Note: the PDK is modified. The flow below ran on ASAP7 with modified .lib files, in which the cells' delays, pin capacitances and power were randomly rescaled. The results are therefore not those of the original ASAP7. The other PDK files (.lef, .gds, wire RC) are unchanged.

==> config.mk <==
export PLATFORM = asap7
export DESIGN_NAME = ram_scalar_ctrl
export DESIGN_NICKNAME = d
export VERILOG_FILES = /design/src/rtl/ram_scalar.sv
export SDC_FILE = /design/constraint.sdc
export NUM_CORES = 1
export LEC_CHECK = 0
export BC_NLDM_LIB_FILES = /design/modified/asap7sc7p5t_AO_RVT_FF_nldm_211120.lib /design/modified/asap7sc7p5t_INVBUF_RVT_FF_nldm_220122.lib /design/modified/asap7sc7p5t_OA_RVT_FF_nldm_211120.lib /design/modified/asap7sc7p5t_SIMPLE_RVT_FF_nldm_211120.lib /design/modified/asap7sc7p5t_SEQ_RVT_FF_nldm_220123.lib
export BUFFER_PORTS_ARGS = -buffer_cell BUFx3_ASAP7_75t_R
export CAP_MARGIN = 15
export CORE_ASPECT_RATIO = 2
export CORE_MARGIN = 2
export CORE_UTILIZATION = 54
export CORNER = BC
export DETAILED_ROUTE_END_ITERATION = 12
export HOLD_SLACK_MARGIN = 5.0
export PLACE_DENSITY = 0.94
export SLEW_MARGIN = 20
export SYNTH_ARGS = -nofsm -noshare
export SYNTH_HDL_FRONTEND = slang
export SYNTH_SLANG_ARGS = --single-unit
==> constraint.sdc <==
# times in ps, capacitances in fF
create_clock -name clk -period 299 [get_ports clk]
set_input_delay 29.9 -clock clk [delete_from_list [all_inputs] [get_ports clk]]
set_output_delay 29.9 -clock clk [all_outputs]
set_load 5 [all_outputs]
==> src/rtl/ram_scalar.sv <==
// ram_scalar_ctrl: single-outstanding load/store front end for the ram_scalar data RAM.
// Absorbs the registered read latency and rejects out-of-range addresses before they reach the RAM.
module ram_scalar_ctrl #(
    parameter int unsigned          ADDR_W     = 24,
    parameter int unsigned          DATA_W     = 24,
    parameter int unsigned          RD_LATENCY = 2,
    parameter logic [ADDR_W-1:0]    ADDR_LIMIT = 24'h010000
) (
    input  logic              clk,
    input  logic              rst_n,
    input  logic              req_valid,
    output logic              req_ready,
    input  logic              req_we,
    input  logic [ADDR_W-1:0] req_addr,
    input  logic [DATA_W-1:0] req_wdata,
    output logic              rsp_valid,
    input  logic              rsp_ready,
    output logic [DATA_W-1:0] rsp_rdata,
    output logic              rsp_err,
    output logic [ADDR_W-1:0] ram_address,
    output logic [DATA_W-1:0] ram_data,
    output logic              ram_rden,
    output logic              ram_wren,
    input  logic [DATA_W-1:0] ram_q
);

    typedef enum logic [1:0] {
        IDLE  = 2'd0,
        READ  = 2'd1,
        WRITE = 2'd2,
        RESP  = 2'd3
    } state_t;

    state_t     state;
    state_t     next_state;
    logic [2:0] cnt;
    logic       accept;
    logic       out_of_range;
    logic       read_done;

    assign accept       = req_valid && (state == IDLE);
    assign out_of_range = (req_addr >= ADDR_LIMIT);
    assign read_done    = (cnt == 3'(RD_LATENCY));

    // Handshake and RAM strobes come from the state register alone.
    assign req_ready = (state == IDLE);
    assign rsp_valid = (state == RESP);
    assign ram_rden  = (state == READ);
    assign ram_wren  = (state == WRITE);

    always_ff @(posedge clk or negedge rst_n) begin
        if (!rst_n) begin
            state <= IDLE;
        end else begin
            state <= next_state;
        end
    end

    always_comb begin
        next_state = state;
        case (state)
            IDLE: begin
                if (req_valid) begin
                    if (out_of_range) begin
                        next_state = RESP;
                    end else if (req_we) begin
                        next_state = WRITE;
                    end else begin
                        next_state = READ;
                    end
                end
            end
            READ: begin
                if (read_done) begin
                    next_state = RESP;
                end
            end
            WRITE: begin
                next_state = RESP;
            end
            RESP: begin
                if (rsp_ready) begin
                    next_state = IDLE;
                end
            end
            default: next_state = IDLE;
        endcase
    end

    // ram_address/ram_data double as the captured request; rejected requests leave them untouched.
    always_ff @(posedge clk or negedge rst_n) begin
        if (!rst_n) begin
            cnt         <= '0;
            rsp_rdata   <= '0;
            rsp_err     <= 1'b0;
            ram_address <= '0;
            ram_data    <= '0;
        end else begin
            case (state)
                IDLE: begin
                    if (accept) begin
                        cnt       <= '0;
                        rsp_rdata <= '0;
                        rsp_err   <= out_of_range;
                        if (!out_of_range) begin
                            ram_address <= req_addr;
                            if (req_we) begin
                                ram_data <= req_wdata;
                            end
                        end
                    end
                end
                READ: begin
                    cnt <= cnt + 3'd1;
                    if (read_done) begin
                        rsp_rdata <= ram_q;
                        rsp_err   <= 1'b0;
                    end
                end
                WRITE: begin
                    rsp_rdata <= '0;
                    rsp_err   <= 1'b0;
                end
                default: ;
            endcase
        end
    end

endmodule

==> asap7_excerpts/config.mk <==
# Some lines of asap7/config.mk
# The design's config.mk overrides what is set with ?=.
export DONT_USE_CELLS          = *x1p*_ASAP7* *xp*_ASAP7*
export DONT_USE_CELLS          += SDF* ICG*
export MIN_ROUTING_LAYER       ?= M2
export MIN_CLK_ROUTING_LAYER   ?= M4
export MAX_ROUTING_LAYER       ?= M7
==> asap7_excerpts/tech.lef <==
# Some lines of asap7/lef/asap7_tech_1x_201209.lef
LAYER M1
  TYPE ROUTING ;
  DIRECTION VERTICAL ;
  PITCH 0.036 ;
  WIDTH 0.018 ;
END M1
LAYER M2
  TYPE ROUTING ;
  DIRECTION HORIZONTAL ;
  WIDTH 0.018 ;
  PITCH 0.045 0.036 ;
END M2
LAYER M3
  TYPE ROUTING ;
  DIRECTION VERTICAL ;
  PITCH 0.036 ;
  WIDTH 0.018 ;
END M3
LAYER M4
  TYPE ROUTING ;
  DIRECTION HORIZONTAL ;
  PITCH 0.048 ;
  WIDTH 0.024 ;
END M4
LAYER M5
  TYPE ROUTING ;
  DIRECTION VERTICAL ;
  PITCH 0.048 ;
  WIDTH 0.024 ;
END M5
LAYER M6
  TYPE ROUTING ;
  DIRECTION HORIZONTAL ;
  PITCH 0.064 ;
  WIDTH 0.032 ;
END M6
LAYER M7
  TYPE ROUTING ;
  DIRECTION VERTICAL ;
  PITCH 0.064 ;
  WIDTH 0.032 ;
  TYPE ROUTING ;
  DIRECTION VERTICAL ;
END M7
# Some lines of asap7/lef/asap7sc7p5t_28_R_1x_220121a.lef
SITE asap7sc7p5t
  CLASS CORE ;
  SIZE 0.054 BY 0.270 ;
END asap7sc7p5t
==> asap7_excerpts/setRC.tcl <==
# Some lines of asap7/setRC.tcl
# Resistance in kohm and capacitance in fF, per um of wire. Final timing uses extracted values instead.
set_layer_rc -layer M2 -resistance 4.62311E-02 -capacitance 1.84542E-01
set_layer_rc -layer M3 -resistance 3.63251E-02 -capacitance 1.53955E-01
set_layer_rc -layer M4 -resistance 2.03083E-02 -capacitance 1.89434E-01
set_layer_rc -layer M5 -resistance 1.93005E-02 -capacitance 1.71593E-01
set_layer_rc -layer M6 -resistance 1.18619E-02 -capacitance 1.76146E-01
set_layer_rc -layer M7 -resistance 1.25311E-02 -capacitance 1.47030E-01
set_wire_rc -signal -resistance 3.23151E-02 -capacitance 1.73323E-01
set_wire_rc -clock -resistance 5.13971E-02 -capacitance 1.44549E-01
==> asap7_excerpts/modified/cells.lib <==
/* modified .lib: these are not the original PDK's values */
/* Excerpt of the modified library that the flow read. Cells: for some kinds of gate, the type with
   the most total area after synthesis of the first run. Some cells of the worst setup path after
   synthesis of the first run are included. Delay tables are given for some arcs of that path, cut
   to the rows and columns near its slews and loads. Where several tables fit an arc's edges, the
   slowest sets its delay; tables that set no delay on this path are left out. The other tables are
   samples, cut to their first index points. Units and nominal conditions, the same in each file,
   are given once. Other cells, attributes and tables are omitted. */
/* /design/modified/asap7sc7p5t_AO_RVT_FF_nldm_211120.lib (modified) */
library (asap7sc7p5t_AO_RVT_FF_nldm_211120) {
  delay_model : table_lookup;
  capacitive_load_unit (1,ff);
  leakage_power_unit : "1pW";
  time_unit : "1ps";
  voltage_unit : "1V";
  nom_voltage : 0.77;
  lu_table_template (delay_template_7x7_x1) {
    variable_1 : input_net_transition;
    variable_2 : total_output_net_capacitance;
  }
  cell (AO22x1_ASAP7_75t_R) {
    area : 0.13122;
    leakage_power () {
      value : 92.0033;
    }
    pin (Y) {
      direction : output;
      function : "(A1 * A2) + (B1 * B2)";
      timing () {
        related_pin : "A1";
        timing_sense : positive_unate;
        timing_type : combinational;
        cell_rise (delay_template_7x7_x1) {
          index_1 ("5, 10");
          index_2 ("0.72, 1.44, 2.88");
          values ( \
            "19.8935, 23.0746, 28.5638", \
            "21.1262, 24.3031, 29.7922" \
          );
        }
      }
    }
    pin (A1) {
      direction : input;
      capacitance : 0.327946;
      rise_capacitance : 0.327946;
      fall_capacitance : 0.327761;
    }
    pin (A2) {
      direction : input;
      capacitance : 0.356363;
      rise_capacitance : 0.351988;
      fall_capacitance : 0.356363;
    }
    pin (B1) {
      direction : input;
      capacitance : 0.347194;
      rise_capacitance : 0.347194;
      fall_capacitance : 0.343092;
    }
    pin (B2) {
      direction : input;
      capacitance : 0.368242;
      rise_capacitance : 0.368242;
      fall_capacitance : 0.367786;
    }
  }
}
/* /design/modified/asap7sc7p5t_INVBUF_RVT_FF_nldm_220122.lib (modified) */
library (asap7sc7p5t_INVBUF_RVT_FF_nldm_211120) {
  lu_table_template (delay_template_7x7_x1) {
    variable_1 : input_net_transition;
    variable_2 : total_output_net_capacitance;
  }
  cell (BUFx2_ASAP7_75t_R) {
    area : 0.0729;
    leakage_power () {
      value : 86.9786;
    }
    pin (Y) {
      direction : output;
      function : "A";
    }
    pin (A) {
      direction : input;
      capacitance : 0.455863;
      rise_capacitance : 0.455863;
      fall_capacitance : 0.455598;
    }
  }
  cell (BUFx6f_ASAP7_75t_R) {
    area : 0.1458;
    pin (Y) {
      direction : output;
      function : "A";
      timing () {
        related_pin : "A";
        timing_sense : positive_unate;
        timing_type : combinational;
        cell_fall (delay_template_7x7_x1) {
          index_1 ("5, 10, 20");
          index_2 ("2.88, 5.76");
          values ( \
            "10.7291, 12.2296", \
            "12.2959, 13.7854", \
            "15.1254, 16.6379" \
          );
        }
      }
    }
    pin (A) {
      direction : input;
      capacitance : 1.0532;
      rise_capacitance : 1.0532;
      fall_capacitance : 1.0504;
    }
  }
  cell (INVx1_ASAP7_75t_R) {
    area : 0.04374;
    leakage_power () {
      value : 40.4441;
    }
    pin (Y) {
      direction : output;
      function : "!A";
      timing () {
        related_pin : "A";
        timing_sense : negative_unate;
        timing_type : combinational;
        cell_rise (delay_template_7x7_x1) {
          index_1 ("5, 10, 20");
          index_2 ("0.72, 1.44, 2.88");
          values ( \
            "4.83918, 6.67921, 10.2823", \
            "6.21629, 8.24607, 11.8329", \
            "8.16516, 10.8613, 15.1098" \
          );
        }
      }
    }
    pin (A) {
      direction : input;
      capacitance : 0.64953;
      rise_capacitance : 0.649494;
      fall_capacitance : 0.64953;
    }
  }
}
/* /design/modified/asap7sc7p5t_OA_RVT_FF_nldm_211120.lib (modified) */
library (asap7sc7p5t_OA_RVT_FF_nldm_211120) {
  lu_table_template (delay_template_7x7_x1) {
    variable_1 : input_net_transition;
    variable_2 : total_output_net_capacitance;
  }
  power_lut_template (power_template_7x7_x1) {
    variable_1 : input_transition_time;
    variable_2 : total_output_net_capacitance;
  }
  cell (OA211x2_ASAP7_75t_R) {
    area : 0.11664;
    pin (Y) {
      direction : output;
      function : "(A1 * B * C) + (A2 * B * C)";
      timing () {
        related_pin : "B";
        timing_sense : positive_unate;
        timing_type : combinational;
        when : "(A1 * A2 * C)";
        cell_fall (delay_template_7x7_x1) {
          index_1 ("10, 20, 40");
          index_2 ("1.44, 2.88");
          values ( \
            "27.1545, 30.0301", \
            "30.2822, 33.1619", \
            "37.2423, 40.0897" \
          );
        }
      }
    }
    pin (A1) {
      direction : input;
      capacitance : 0.459991;
      rise_capacitance : 0.456143;
      fall_capacitance : 0.459991;
    }
    pin (A2) {
      direction : input;
      capacitance : 0.484856;
      rise_capacitance : 0.484557;
      fall_capacitance : 0.484856;
    }
    pin (B) {
      direction : input;
      capacitance : 0.371464;
      rise_capacitance : 0.371464;
      fall_capacitance : 0.365747;
    }
    pin (C) {
      direction : input;
      capacitance : 0.380172;
      rise_capacitance : 0.380172;
      fall_capacitance : 0.373271;
    }
  }
  cell (OA21x2_ASAP7_75t_R) {
    area : 0.10206;
    leakage_power () {
      value : 86.4269;
    }
    pin (Y) {
      direction : output;
      function : "(A1 * B) + (A2 * B)";
      internal_power () {
        related_pin : "B";
        when : "(!A1 * A2)";
        rise_power (power_template_7x7_x1) {
          index_1 ("5, 10, 20");
          index_2 ("1.44, 2.88, 5.76");
          values ( \
            "0.141504, 0.148052, 0.15535", \
            "0.137659, 0.143773, 0.151458", \
            "0.134559, 0.138934, 0.141629" \
          );
        }
      }
    }
    pin (A1) {
      direction : input;
      capacitance : 0.525603;
      rise_capacitance : 0.518602;
      fall_capacitance : 0.525603;
    }
    pin (A2) {
      direction : input;
      capacitance : 0.551216;
      rise_capacitance : 0.551216;
      fall_capacitance : 0.551158;
    }
    pin (B) {
      direction : input;
      capacitance : 0.540873;
      rise_capacitance : 0.540873;
      fall_capacitance : 0.534864;
    }
  }
}
/* /design/modified/asap7sc7p5t_SIMPLE_RVT_FF_nldm_211120.lib (modified) */
library (asap7sc7p5t_SIMPLE_RVT_FF_nldm_250407) {
  lu_table_template (delay_template_7x7) {
    variable_1 : input_net_transition;
    variable_2 : total_output_net_capacitance;
  }
  power_lut_template (power_template_7x7) {
    variable_1 : input_transition_time;
    variable_2 : total_output_net_capacitance;
  }
  cell (AND2x2_ASAP7_75t_R) {
    area : 0.08748;
    cell_leakage_power : 122.462;
    leakage_power () {
      value : 122.462;
    }
    pin (Y) {
      direction : output;
      function : "(A * B)";
      timing () {
        related_pin : "A";
        timing_sense : positive_unate;
        timing_type : combinational;
        cell_rise (delay_template_7x7) {
          index_1 ("5, 10");
          index_2 ("1.44, 2.88");
          values ( \
            "14.5132, 16.9983", \
            "15.4819, 17.9646" \
          );
        }
      }
    }
    pin (A) {
      direction : input;
      capacitance : 0.62208;
      rise_capacitance : 0.62208;
      fall_capacitance : 0.60966;
    }
    pin (B) {
      direction : input;
      capacitance : 0.634712;
      rise_capacitance : 0.633753;
      fall_capacitance : 0.634712;
    }
  }
  cell (NAND2x1_ASAP7_75t_R) {
    area : 0.08748;
    cell_leakage_power : 73.753;
    leakage_power () {
      value : 73.753;
    }
    pin (Y) {
      direction : output;
      function : "(!A) + (!B)";
      timing () {
        related_pin : "A";
        timing_sense : negative_unate;
        timing_type : combinational;
        cell_rise (delay_template_7x7) {
          index_1 ("5, 10, 20");
          index_2 ("0.72, 1.44");
          values ( \
            "7.21209, 9.0742", \
            "8.7364, 10.6096", \
            "11.4337, 13.6625" \
          );
        }
      }
      internal_power () {
        related_pin : "B";
        rise_power (power_template_7x7) {
          index_1 ("5, 10, 20");
          index_2 ("0.72, 1.44");
          values ( \
            "0.178704, 0.195382", \
            "0.162989, 0.177458", \
            "0.157433, 0.166089" \
          );
        }
      }
    }
    pin (A) {
      direction : input;
      capacitance : 0.841604;
      rise_capacitance : 0.841604;
      fall_capacitance : 0.815342;
    }
    pin (B) {
      direction : input;
      capacitance : 0.842829;
      rise_capacitance : 0.841573;
      fall_capacitance : 0.842829;
    }
  }
  cell (NOR2x1_ASAP7_75t_R) {
    area : 0.08748;
    cell_leakage_power : 43.1205;
    leakage_power () {
      value : 43.1205;
    }
    pin (Y) {
      direction : output;
      function : "(!A * !B)";
      timing () {
        related_pin : "A";
        timing_sense : negative_unate;
        timing_type : combinational;
        cell_rise (delay_template_7x7) {
          index_1 ("5, 10");
          index_2 ("0.72, 1.44");
          values ( \
            "6.24663, 7.9858", \
            "7.36866, 9.16334" \
          );
        }
      }
    }
    pin (A) {
      direction : input;
      capacitance : 0.795291;
      rise_capacitance : 0.768508;
      fall_capacitance : 0.795291;
    }
    pin (B) {
      direction : input;
      capacitance : 0.806059;
      rise_capacitance : 0.806059;
      fall_capacitance : 0.804628;
    }
  }
  cell (OR2x2_ASAP7_75t_R) {
    area : 0.08748;
    pin (Y) {
      direction : output;
      function : "(A) + (B)";
      timing () {
        related_pin : "B";
        timing_sense : positive_unate;
        timing_type : combinational;
        cell_fall (delay_template_7x7) {
          index_1 ("20, 40");
          index_2 ("1.44, 2.88");
          values ( \
            "29.8727, 33.3832", \
            "36.5124, 40.1509" \
          );
        }
      }
    }
    pin (A) {
      direction : input;
      capacitance : 0.533931;
      rise_capacitance : 0.522205;
      fall_capacitance : 0.533931;
    }
    pin (B) {
      direction : input;
      capacitance : 0.531999;
      rise_capacitance : 0.531999;
      fall_capacitance : 0.531468;
    }
  }
  cell (OR4x1_ASAP7_75t_R) {
    area : 0.10206;
    cell_leakage_power : 68.973;
    leakage_power () {
      value : 68.973;
    }
    pin (Y) {
      direction : output;
      function : "(A) + (B) + (C) + (D)";
      timing () {
        related_pin : "D";
        timing_sense : positive_unate;
        timing_type : combinational;
        cell_fall (delay_template_7x7) {
          index_1 ("5, 10, 20, 40");
          index_2 ("0.72, 1.44, 2.88");
          values ( \
            "36.6875, 40.8313, 47.6094", \
            "37.8323, 41.9731, 48.744", \
            "40.0012, 44.1534, 50.924", \
            "43.4235, 47.6639, 54.5321" \
          );
        }
      }
    }
    pin (A) {
      direction : input;
      capacitance : 0.610945;
      rise_capacitance : 0.610945;
      fall_capacitance : 0.609503;
    }
    pin (B) {
      direction : input;
      capacitance : 0.57069;
      rise_capacitance : 0.559994;
      fall_capacitance : 0.57069;
    }
    pin (C) {
      direction : input;
      capacitance : 0.569471;
      rise_capacitance : 0.557689;
      fall_capacitance : 0.569471;
    }
    pin (D) {
      direction : input;
      capacitance : 0.586312;
      rise_capacitance : 0.573503;
      fall_capacitance : 0.586312;
    }
  }
  cell (TIEHIx1_ASAP7_75t_R) {
    area : 0.04374;
    cell_leakage_power : 0.856198;
    leakage_power () {
      value : 0.856198;
    }
    pin (H) {
      direction : output;
      function : "1";
    }
  }
  cell (XNOR2x2_ASAP7_75t_R) {
    area : 0.16038;
    cell_leakage_power : 157.452;
    leakage_power () {
      value : 157.452;
    }
    pin (Y) {
      direction : output;
      function : "(A * B) + (!A * !B)";
      timing () {
        related_pin : "A";
        timing_sense : non_unate;
        timing_type : combinational;
        cell_rise (delay_template_7x7) {
          index_1 ("5, 10, 20");
          index_2 ("1.44, 2.88, 5.76");
          values ( \
            "21.7721, 24.1528, 28.4272", \
            "22.9852, 25.3717, 29.6417", \
            "25.1085, 27.4919, 31.773" \
          );
        }
      }
    }
    pin (A) {
      direction : input;
      capacitance : 1.13635;
      rise_capacitance : 1.12962;
      fall_capacitance : 1.13635;
    }
    pin (B) {
      direction : input;
      capacitance : 1.06506;
      rise_capacitance : 1.06506;
      fall_capacitance : 0.964128;
    }
  }
}
/* /design/modified/asap7sc7p5t_SEQ_RVT_FF_nldm_220123.lib (modified) */
library (asap7sc7p5t_SEQ_RVT_FF_nldm_220123) {
  lu_table_template (delay_template_7x7) {
    variable_1 : input_net_transition;
    variable_2 : total_output_net_capacitance;
  }
  power_lut_template (passive_power_template_7x1) {
    variable_1 : input_transition_time;
  }
  cell (DFFASRHQNx1_ASAP7_75t_R) {
    area : 0.37908;
    leakage_power () {
      value : 122.029;
    }
    pin (QN) {
      direction : output;
      function : "IQN";
      timing () {
        related_pin : "CLK";
        timing_sense : non_unate;
        timing_type : rising_edge;
        cell_rise (delay_template_7x7) {
          index_1 ("5, 10");
          index_2 ("0.72, 1.44");
          values ( \
            "36.5745, 40.071", \
            "38.0744, 41.581" \
          );
        }
      }
    }
    pin (CLK) {
      direction : input;
      capacitance : 0.412585;
      rise_capacitance : 0.412585;
      fall_capacitance : 0.412426;
      internal_power () {
        when : "(!D * !RESETN * !SETN * !QN)";
        rise_power (passive_power_template_7x1) {
          index_1 ("5, 10");
          values ( \
            "0.377985, 0.372516" \
          );
        }
      }
    }
    pin (D) {
      direction : input;
      capacitance : 0.511212;
      rise_capacitance : 0.511212;
      fall_capacitance : 0.508819;
    }
    pin (RESETN) {
      direction : input;
      capacitance : 0.658385;
      rise_capacitance : 0.658385;
      fall_capacitance : 0.656248;
    }
    pin (SETN) {
      direction : input;
      capacitance : 0.954857;
      rise_capacitance : 0.95293;
      fall_capacitance : 0.954857;
    }
    ff (IQN,IQNN) {
      clear : "!SETN";
      clocked_on : "CLK";
      next_state : "!D";
      preset : "!RESETN";
    }
  }
}
Results with the modified .lib:
# --- Yosys cells after proc, flatten, opt, wreduce, memory -nomap -nowiden ---
# Index checks and enable logic that the tools add are counted.
classes:
  n_mux: 14
  n_reduce_logical: 9
  order_cmp: 1
  n_bitwise: 1
  n_eq_ne: 8
  addsub: 1
op_table:
  columns: ["op", "n"]
  rows:
  - ["24-bit case mux with 3 select lines", 1]
  - ["24-bit 2-to-1 mux", 2]
  - ["24-bit by 17-bit greater-or-equal comparator with 1-bit output (second input constant)", 1]
  - ["2-bit 2-to-1 mux", 5]
  - ["3-bit AND reduction", 3]
  - ["2-bit case mux with 4 select lines", 1]
  - ["2-bit by 1-bit != test with 1-bit output (second input constant)", 3]
  - ["3-bit case mux with 2 select lines", 1]
  - ["2-bit == test (second input constant)", 2]
  - ["4-bit AND reduction", 1]
  - ["3-bit by 1-bit adder with 3-bit output (second input constant)", 1]
  - ["3-bit by 2-bit == test with 1-bit output (second input constant)", 1]
  - ["3-bit 2-to-1 mux", 1]
  - ["1-bit case mux with 3 select lines", 1]
  - ["3-bit nonzero test", 1]
  - ["2-bit by 1-bit == test with 1-bit output (second input constant)", 1]
  - ["2-bit logical NOT", 1]
  - ["1-bit 2-to-1 mux", 2]
  - ["2-bit != test (second input constant)", 1]
  - ["2-bit AND reduction", 1]
  - ["2-bit nonzero test", 1]
  - ["1-bit logical AND", 1]
  - ["1-bit inverter", 1]
totals:
  wordCells: 40
  ff_bits: 78

# --- Depth between registers and ports, before layout ---
# Gate-level depths: netlist of the first run.
depth:
  depth_word: 4
  ltp_mapped: 6

# --- Worst setup path before layout of the first run ---
# OpenSTA, ideal clock, no wires.
synth_path:
  path_kind: "input to register"
  startpoint: "input req_addr[16]"
  endpoint: "register state[0]"
  required_time_ps: 294.5
  slack_ps: 119.2
  arrival_time_ps: 175.3
  stages: 5
  path_cell_list: "OR4x1 > OR2x2 > OR4x1 > OA211x2 > BUFx6f"
synth_via:
  elab_chain_len: 4
synth_lines:
  columns: ["item", "line", "source"]
  rows:
  - ["start: declaration", "14", "input logic [ADDR_W-1:0] req_addr,"]
  - ["24-bit by 17-bit greater-or-equal comparator with 1-bit output", "42", "assign out_of_range = (req_addr >= ADDR_LIMIT);"]
  - ["2-bit 2-to-1 mux", "64", "if (out_of_range) begin"]
  - ["2-bit 2-to-1 mux", "63", "if (req_valid) begin"]
  - ["2-bit case mux with 4 select lines", "61", "case (state)"]
  - ["end signal: assignment", "55", "state <= next_state;"]
  - ["end: declaration", "34", "state_t state;"]
# No other way between the ends. The select of a mux whose other input is x is not followed.
# A chain may end at the register's enable or synchronous reset.

# --- Worst setup path in the final report of the first run ---
layout_path:
  startpoint: "register state[0]"
  endpoint: "register rsp_err"
layout_via:
  elab_chain_len: 4
  word_cells_on_any_way: 9
  classes_between: "eq/ne (4); mux (1); reduce/logical (4)"
layout_lines:
  columns: ["item", "line", "source"]
  rows:
  - ["2-bit logical NOT", "41, 99", null]
  - ["1-bit logical AND", "41", "assign accept = req_valid && (state == IDLE);"]
  - ["2-bit by 1-bit != test with 1-bit output (no line)", null, null]
  - ["3-bit AND reduction (no line)", null, null]
  - ["end signal: assignment", "104", "rsp_err <= out_of_range;"]
  - ["end: declaration", "19", "output logic rsp_err,"]
# Several ways; a longest one is shown, not always the timed one.

# --- The excerpt's cells in the synthesized netlist of the first run ---
synth_cells_by_type:
  columns: ["cell_type", "n", "area_um2"]
  rows:
  - ["DFFASRHQNx1", 78, 29.568]
  - ["OA21x2", 40, 4.082]
  - ["NAND2x1", 43, 3.762]
  - ["INVx1", 79, 3.455]
  - ["AO22x1", 24, 3.149]
  - ["AND2x2", 12, 1.050]
  - ["BUFx2", 14, 1.021]
  - ["OR4x1", 5, 0.510]
  - ["OA211x2", 3, 0.350]
  - ["NOR2x1", 2, 0.175]
  - ["XNOR2x2", 1, 0.160]
  - ["BUFx6f", 1, 0.146]
  - ["OR2x2", 1, 0.087]
  - ["TIEHIx1", 1, 0.044]
  - ["other types (9)", 13, 1.341]
  - ["all cells", 317, 48.901]

# --- Slew, load and delay along the worst setup path after synthesis of the first run ---
# OpenSTA, ideal clock, no wires.
synth_launch:
  path_kind: "input to register"
  input_arrival_ps: 29.9
synth_path_arcs:
  columns: ["cell_type", "pins", "edge_in_out", "input_slew_ps", "load_fF", "cell_delay_ps"]
  rows:
  - ["OR4x1", "D->Y", "fall->fall", 0.0, 1.67, 40.8]
  - ["OR2x2", "B->Y", "fall->fall", 21.4, 1.45, 30.4]
  - ["OR4x1", "D->Y", "fall->fall", 11.9, 0.37, 36.2]
  - ["OA211x2", "B->Y", "fall->fall", 11.6, 1.05, 26.9]
  - ["BUFx6f", "A->Y", "fall->fall", 10.3, 0.51, 11.1]
synth_path_end:
  arrival_time_ps: 175.3
  required_time_ps: 294.5
  slack_ps: 119.2

Results with the modified .lib:
==> results of run 1 <==
cell families after synthesis:
| family | count (synthesis) | synth area share, % |
|---|---|---|
| compound gates | 72 | 16.52 |
| xor+xnor | 1 | 0.3280 |
| buf+inv | 97 | 10.11 |
| flops | 78 | 60.47 |
| other cells | 1 | 0.08945 |
| simple gates | 68 | 12.49 |
final cells by class:
type | instances | area (um2) | share of cell area [%]
clock buffers | 11 | 1.152 | 1.575
repair buffers | 219 | 18.23 | 24.92
clock inverters | 2 | 0.1166 | 0.1595
multi-input cells | 141 | 14.35 | 19.62
flip-flops and latches | 78 | 29.57 | 40.43
tie cells | 78 | 3.412 | 4.665
well taps | 98 | 2.858 | 3.907
inverters | 79 | 3.455 | 4.725
critical path: cells and delay by family (launching register included):
kind            cells  cell delay (ps)
flops               1               61
compound gates      2              110
simple gates        1               49
metrics by stage:
step / power [uW] / hold slack (ps)
2_1_floorplan: 822.9 / 13.17
3_3_place_gp: 971.6 / 44.33
3_5_place_dp: 978.8 / 44.43
4_1_cts: 1211 / 9.710
5_1_grt: 1245 / 6.911
6_report: 1213 / 4.875
synthesized netlist by cell type (all sizes together):
master / instances / share of area, %
OR4: 5 / 1.0
BUF: 18 / 3.0
AND2: 12 / 2.1
AOI21: 1 / 0.24
DFFASRHQN: 78 / 60
NAND3: 1 / 0.33
AO32: 1 / 0.24
OR3: 2 / 0.36
OA211: 3 / 0.72
AND3: 1 / 0.18
AO22: 24 / 6.4
TIEHI: 1 / 0.089
INV: 79 / 7.1
NAND2: 43 / 7.7
AO21: 3 / 0.54
AND4: 1 / 0.21
OA21: 40 / 8.3
NOR2: 2 / 0.36
OR2: 1 / 0.18
XNOR2: 1 / 0.33
what timing repair did:
| action | 4_1_cts | 5_1_grt |
|---|---|---|
| endpoints found under the setup margin | 0 | 0 |
| hold endpoints to repair | 64 | 0 |
| hold buffers | 64 | 0 |
worst paths after layout:
path,endpoint,slack [ps],depth (start not counted)
max in group asynchronous,ram_address[20],257,1
min reg2reg,ram_address[17],46,2
max reg2reg,rsp_err,73,3
min,rsp_err,5,1
min in group clk,ram_address[1],11,3
max,rsp_err,73,3
metal layers:
metal	part of all wire (%)	routed length, um	vias to the layer above	global-route usage (%)
M1	-	-	1470	-
M2	29	394	2094	15.55
M3	51	700	376	19.27
M4	14	189	89	5.653
M5	6.3	86	0	3.757
M6	0	0	0	0
M7	0	0	-	0
power by group:
part / total [uW] / switching, uW / internal [uW]
Sequential: 511 / 34.3 / 477
Clock: 215 / 104 / 112
Combinational: 486 / 254 / 232
Total: 1210 / 393 / 820
registers in the layout, summed over array words and instances (netlist names):
name         flops
rsp_rdata       24
ram_address     24
rsp_err          1
cnt              3
state            2
ram_data        24
==> results.cfg, run 1 <==
[outcome]
status = finished, final reports clean

[layout]
num-fill-cells = 315
fin_nets = 683
fin_area_um2 = 73.13
fin_util_pct = 83.23
antennaDiodeCount = 0
syn_to_final_growth_pct = 49.55
layout_commonest_cell = BUFx3
fin_cells = 706
layout_common_cells = BUFx3 (155), INVx1 (79), DFFASRHQNx1 (78), TIEHIx1 (78), BUFx2 (64)
drive_above_1_share_pct = 47.53

[global_routing]
grt_overflow = 0
track_usage_pct = 9.032
grt_pass1_wl_um = 2111
grt_max_degree = 79
grt_pass1_vias = 4043

[power]
power.leakage_uw = 0.03975
power_density_nw_per_um2 = 16580
ir_drop_mv = 4.445

[clock_network]
clockBufferDepth = 2
cts_root_buf = BUFx4
cts_setup_buffers = 0
clock-sinks = 78
clk_latency_ps = 40
clk_pin_slew_ps = 14
cts_buffers = 9
cts_tree = done
cts-resized-gates = 0
htreeDepth = 3

[worst_setup_path]
worst-path-max-fanout = 25
r2r_start = state[0]
max_stage_delay_ps = 61
path_cells = OR4x1 -> AO21x1 -> AO32x1
crit_type = reg2reg
worst_setup_path_end_kind = flop
start_kind = flop
cp.arrival_ps = 261
worstPathRequired_ps = 334
critPathLaunch = state[0]
cpMaxStageDelayCell = AO21x1

[detailed_routing]
vias_per_cell = 5.707
drtPass1Iterations = 3
drt-total-wl_um = 1370
vias = 4029
drt_iter0_drc = 121
postRouteAntennaNets = 0
remaining_drc_errors = 0
wl_per_cell_um = 1.941

[timing]
tightest_slew_ps = 142.6
slew_headroom_pct = 55.45
layout_min_cycle_time_ps = 226.0
setup_slack_ps = 73.02
finClkSkew_ps = 2.339
slew_viol_final = 0
max_freq_mhz = 4425
period_share_pct = 75.58
final.setup.tns_ps = 0
rsz0062_at_grt = no
setup_viol = 0
hold_viol = 0

[die]
die_h_um = 17.46
num_rows = 49
dieArea_um2 = 187.3
coreArea_um2 = 87.87
initial_core_util_pct = 55.65
die_w_um = 10.73
ios = 154

[synth]
synth_cell_types = 23
yosys_warnings = 1
avgSynthCellArea_um2 = 0.1543
ys_seq_area_share_pct = 60.47
synth_cells = 317
syn_area_um2 = 48.90
synth_seq_cells = 78

[placement]
dpl-instance-area_um2 = 67.20
dp.cells = 629
dp.final_hpwl_um = 992.4
port_buffers = 153
post-place-ws_ps = 80.62
gp_congestion = 0.5609

[flow_run]
drv_cap = 0

[worst_hold_path]
hold_class = in2async
(Power assumes the default switching activity.)
==> run 2, diff against run 1 <==
CORE_UTILIZATION = 50   (was 54)
PLACE_DENSITY = 0.89   (was 0.94)
clock period = 220 ps   (was 299 ps; I/O delays follow)
Results with the modified .lib:
==> run 2 against run 1 <==
Core utilization grew 0.093 points. Register-to-register slack got worse by 57 ps. Sequential power is 36% higher. Highest routed layer unchanged. Power increased by 52%. Combinational power rose by 44%.
==> results.cfg, run 2 (synthesis gave the netlist of run 1 again) <==
[worst_setup_path]
worstRegToRegCells = 4
start_kind = flop
r2r_slack_ps = 16
r2r_end = rsp_rdata[1]
crit_buf_inv = 1
worstPathRequired_ps = 247
cp.arrival_ps = 231
r2r_start = state[0]
worst_setup_path_end_kind = flop
cpMaxStageDelayCell = DFFASRHQNx1
path_cells = INVx1 -> AND2x2 -> AND4x1 -> AO22x1
crit_family = simple AND/OR/NAND/NOR gates
max_stage_delay_ps = 61
crit_type = reg2reg
worst-path-max-fanout = 24

[detailed_routing]
drtPass1Iterations = 4
drt_iter0_drc = 158
dr_wl_m4_um = 173
postRouteAntennaNets = 0
wl_per_cell_um = 1.890
wl_m2_um = 421
vias_per_cell = 5.627
drt-total-wl_um = 1478
remaining_drc_errors = 0
vias = 4400
wl_m3_um = 769

[layout]
antennaDiodeCount = 0
fin_cells = 782
drive_above_1_share_pct = 53.09
top_regs = ram_address (24), ram_data (24), rsp_rdata (24)
syn_to_final_growth_pct = 62.17
layout_common_cells = BUFx3 (155), BUFx2 (132), INVx1 (79)
num-fill-cells = 341
fin_nets = 752
layout_commonest_cell = BUFx3

[timing]
rsz0062_at_grt = no
final.setup.tns_ps = 0
finClkSkew_ps = 2.132
tightest_slew_ps = 164.4
max_freq_mhz = 4898
period_share_pct = 92.81
layout_min_cycle_time_ps = 204.2
slew_headroom_pct = 48.62
hold_viol = 0
setup_viol = 0
hold_slack_ps = 1.651
slew_viol_final = 0

[outcome]
status = finished, final reports clean

[die]
die_w_um = 10.99
dieArea_um2 = 197.7
initial_core_util_pct = 51.38
coreArea_um2 = 95.18
ios = 154
num_rows = 51
die_h_um = 17.98

[clock_network]
clk_latency_ps = 40
cts_root_buf = BUFx4
cts_tree = done
clock-sinks = 78
htreeDepth = 3
clk_pin_slew_ps = 15
cts_buffers = 9
cts_setup_buffers = 0
clockBufferDepth = 2

[power]
switching_power_uw = 564.7
clkPwrFrac_pct = 24.4
swShare_pct = 30.57
ir_drop_mv = 9.545
p_seq_share_pct = 37.6
power.leakage_uw = 0.04413
p_int_uw = 1283
power_density_nw_per_um2 = 23300
power_frac_comb_pct = 38.0

[global_routing]
grt_pass1_wl_um = 2302
track_usage_pct = 9.157
grt_max_degree = 79
grt_overflow = 0
grt_pass1_vias = 4417

[placement]
dp.final_hpwl_um = 984
gp_congestion = 0.5816
dp.cells = 635
port_buffers = 153

[flow_run]
drv_cap = 0

[worst_hold_path]
hold_class = in2async
-- run 2: cell type report --
type	count	area (um2)	share of cell area [%]
Sequential cell	78	29.57	37.29
Timing Repair Buffer	288	23.40	29.51
Multi-Input combinational cell	141	14.35	18.09
Inverter	79	3.455	4.357
Tie cell	78	3.412	4.302
Tap cell	102	2.974	3.751
Clock buffer	12	1.866	2.353
Clock inverter	4	0.2770	0.3493
-- run 2: worst max path at each step --
stage,startpoint,to,slack (ps),cells after the start
after CTS,state[0],rsp_rdata[4],22,4
final,state[0],rsp_rdata[1],16,4
after global routing,state[0],rsp_rdata[1],12,4
after detailed placement,state[0],rsp_rdata[21],25,4
after floorplan,state[0],rsp_rdata[0],45,5
after global placement,req_addr[16],ram_data[9],29,6
-- run 2: power groups by stage --
stage / Sequential, uW / Combinational [uW] / Clock [uW]
final: 695 / 702 / 451
after global routing: 698 / 728 / 468
after CTS: 693 / 695 / 453
after detailed placement: 706 / 634 / 0
after global placement: 705 / 628 / 0
after floorplan: 689 / 430 / 0
-- run 2: metal layers --
metal  global-route usage, %  vias up  part of all wire, %
M6                         0        0                    0
M4                     4.399       98                   12
M2                     15.67     2309                   28
M7                         0        -                    0
M5                     4.400        0                  7.7
M1                         -     1611                    -
M3                     20.15      382                   52
-- run 2: worst register-to-register path: cells and delay by family, from the launching register on --
family / cells / stage delay (ps)
AND/OR/NAND/NOR: 2 / 73
flip-flops: 1 / 61
AO/OA/AOI/OAI: 1 / 35
buffers and inverters: 1 / 21
-- run 2: per-stage QoR --
step	util (%)	total power [uW]	setup slack, ps	area, um2
after floorplan	-	1118	44.92	52.27
after global placement	71.03	1333	28.74	67.61
after detailed placement	71.03	1340	25.32	67.61
after CTS	83.24	1841	21.69	79.23
after global routing	83.32	1894	12.11	79.30
final	83.32	1847	15.83	79.30
-- run 2: timing repair --
item	in CTS	in global routing
hold buffers	130	1
resized for setup	0	0
endpoints found under the hold margin	84	1
==> run 3, diff against run 2 <==
CORE_UTILIZATION = 45   (was 50)
PLACE_DENSITY = 0.85   (was 0.89)
REMOVE_ABC_BUFFERS = 1   (was unset)
clock period = 160 ps   (was 220 ps; I/O delays follow)
Results with the modified .lib:
==> run 3 against run 2 <==
The flow now finishes with violations (negative setup slack). Routed wire length grew 31%. Clock skew grew 1.2 ps. Die area grew 7.8%. Critical path depth grew 3. Sequential power grew 36%. Power grew 68%. Largest cell class is now non-clock buffers. Highest routed layer unchanged.
==> results.cfg, run 3 (synthesis gave the netlist of run 1 again) <==
[clock_network]
clockBufferDepth = 2
cts_buffers = 9
cts_tree = done
cts_root_buf = BUFx4
clock-sinks = 78
clk_latency_ps = 43
htreeDepth = 3
clk_pin_slew_ps = 17

[timing]
layout_min_cycle_time_ps = 184.9
slew_viol_final = 0
period_share_pct = 115.5
rsz0062_at_grt = yes
finClkSkew_ps = 3.284
slew_headroom_pct = 67.73
hold_viol = 0
hold_slack_ps = 5.293
setup_viol = 80
tightest_slew_ps = 103.3
setup_slack_ps = -24.86
final.setup.tns_ps = -1447
max_freq_mhz = 5409

[die]
coreArea_um2 = 106.3
num_rows = 54
initial_core_util_pct = 46.01
dieArea_um2 = 213.1
die_w_um = 11.37
die_h_um = 18.74
ios = 154

[detailed_routing]
wl_per_cell_um = 2.297
remaining_drc_errors = 0
drt_iter0_drc = 89
postRouteAntennaNets = 0
vias_per_cell = 5.813
drtPass1Iterations = 3
drt-total-wl_um = 1943
vias = 4918

[placement]
dp.cells = 666
port_buffers = 153
dp.final_hpwl_um = 977.3
gp_congestion = 0.5586

[worst_setup_path]
cpMaxStageDelayCell = DFFASRHQNx1
path_depth = 7
worstRegToRegCells = 7
r2r_end = ram_data[20]
endpoint = ram_data[20]
crit_buf_inv = 3
cpMostUsedCell = BUFx6f
start_kind = flop
worst-path-max-fanout = 10
worstPathRequired_ps = 188
crit_family = simple AND/OR/NAND/NOR gates
cp.arrival_ps = 213
crit_type = reg2reg
path_cells = BUFx3 -> NAND3x2 -> OR4x2 -> BUFx6f -> BUFx6f -> NAND2x1 -> OA21x2
critPathLaunch = state[0]
r2r_start = state[0]
worst_setup_path_end_kind = flop
max_stage_delay_ps = 45
r2r_slack_ps = -25

[outcome]
violations = negative setup slack
status = finished, violations left

[global_routing]
grt_pass1_vias = 4565
grt_max_degree = 62
grt_pass1_wl_um = 2594
track_usage_pct = 9.917
grt_overflow = 0

[power]
switching_power_uw = 941.4
p_int_uw = 2163
p_seq_share_pct = 30.4
power_frac_comb_pct = 48.8
power_uw = 3104
swShare_pct = 30.33
ir_drop_mv = 12.28
power_density_nw_per_um2 = 34920
power.leakage_uw = 0.05893
clkPwrFrac_pct = 20.8

[layout]
fin_cells = 846
layout_commonest_cell = BUFx3
syn_to_final_growth_pct = 81.78
num-fill-cells = 349
antennaDiodeCount = 0
layout_common_cells = BUFx3 (176), BUFx2 (133), DFFASRHQNx1 (78), TIEHIx1 (78), INVx1 (77)
drive_above_1_share_pct = 62.47
fin_nets = 810
top_regs = ram_address (24), ram_data (24), rsp_rdata (24)

[flow_run]
drv_cap = 0

[worst_hold_path]
hold_class = in2async
-- run 3: cell count changes in the layout (fill, tap and decap cells not counted), moves of 9 or more --
cell / delta
NAND2x2: +11
AND2x4: +9
BUFx3: +21
AO22x2: +24
AND2x2: -9
NAND2x1: -11
AO22x1: -24
BUFx6f: +29
-- run 3: power by group through the flow --
| stage | clock network (uW) | logic, uW | registers, uW |
|---|---|---|---|
| 6_report | 644 | 1520 | 944 |
| 4_1_cts | 634 | 1390 | 936 |
| 2_1_floorplan | 0 | 511 | 962 |
| 3_3_place_gp | 0 | 1010 | 951 |
| 3_5_place_dp | 0 | 1020 | 951 |
| 5_1_grt | 666 | 1540 | 948 |
-- run 3: repair_timing --
action                                  in CTS  in global routing
setup buffers                               13                  9
hold buffers                               133                  0
pin swaps                                    8                  7
hold endpoints to repair                    84                  0
gates resized for setup                     61                 50
cloned                                       5                  5
endpoints found under the setup margin      55                 78
-- run 3: cell type report --
| type | instances | area, um2 | area share, % |
|---|---|---|---|
| repair buffers | 346 | 30.98 | 34.85 |
| flip-flops and latches | 78 | 29.57 | 33.26 |
| multi-input cells | 141 | 16.10 | 18.11 |
| inverters | 79 | 3.514 | 3.953 |
| clock inverters | 4 | 0.2624 | 0.2952 |
| tie cells | 78 | 3.412 | 3.838 |
| well taps | 108 | 3.149 | 3.543 |
| clock buffers | 12 | 1.910 | 2.149 |
-- run 3: worst min path at each step --
stage / end / slack, ps
floorplan: cnt[0] / -0.7
global placement: ram_data[19] / 20
detailed placement: ram_data[12] / 20
CTS: ram_address[6] / 6
global route: ram_data[2] / 4
finish: ram_address[13] / 5
-- run 3: routing by layer --
layer	share of wire [%]	track usage (%)	wire (um)
M5	4.7	2.913	92
M4	17	6.110	330
M7	0	0	0
M3	49	19.71	954
M2	29	20.00	565
M6	0	0	0
-- run 3: metrics by stage --
stage / utilization (%) / area [um2] / setup WS (ps)
after CTS: 80.40 / 85.45 / -18.56
after floorplan: - / 50.78 / -128.4
after detailed placement: 66.06 / 70.22 / -27.85
after global placement: 66.06 / 70.22 / -26.03
final: 83.64 / 88.89 / -24.86
after global routing: 83.64 / 88.89 / -27.70
-- run 3: worst min-delay path: stages --
cell	delay [ps]
BUFx2	9
BUFx2	10
BUFx3	11
BUFx6f	16
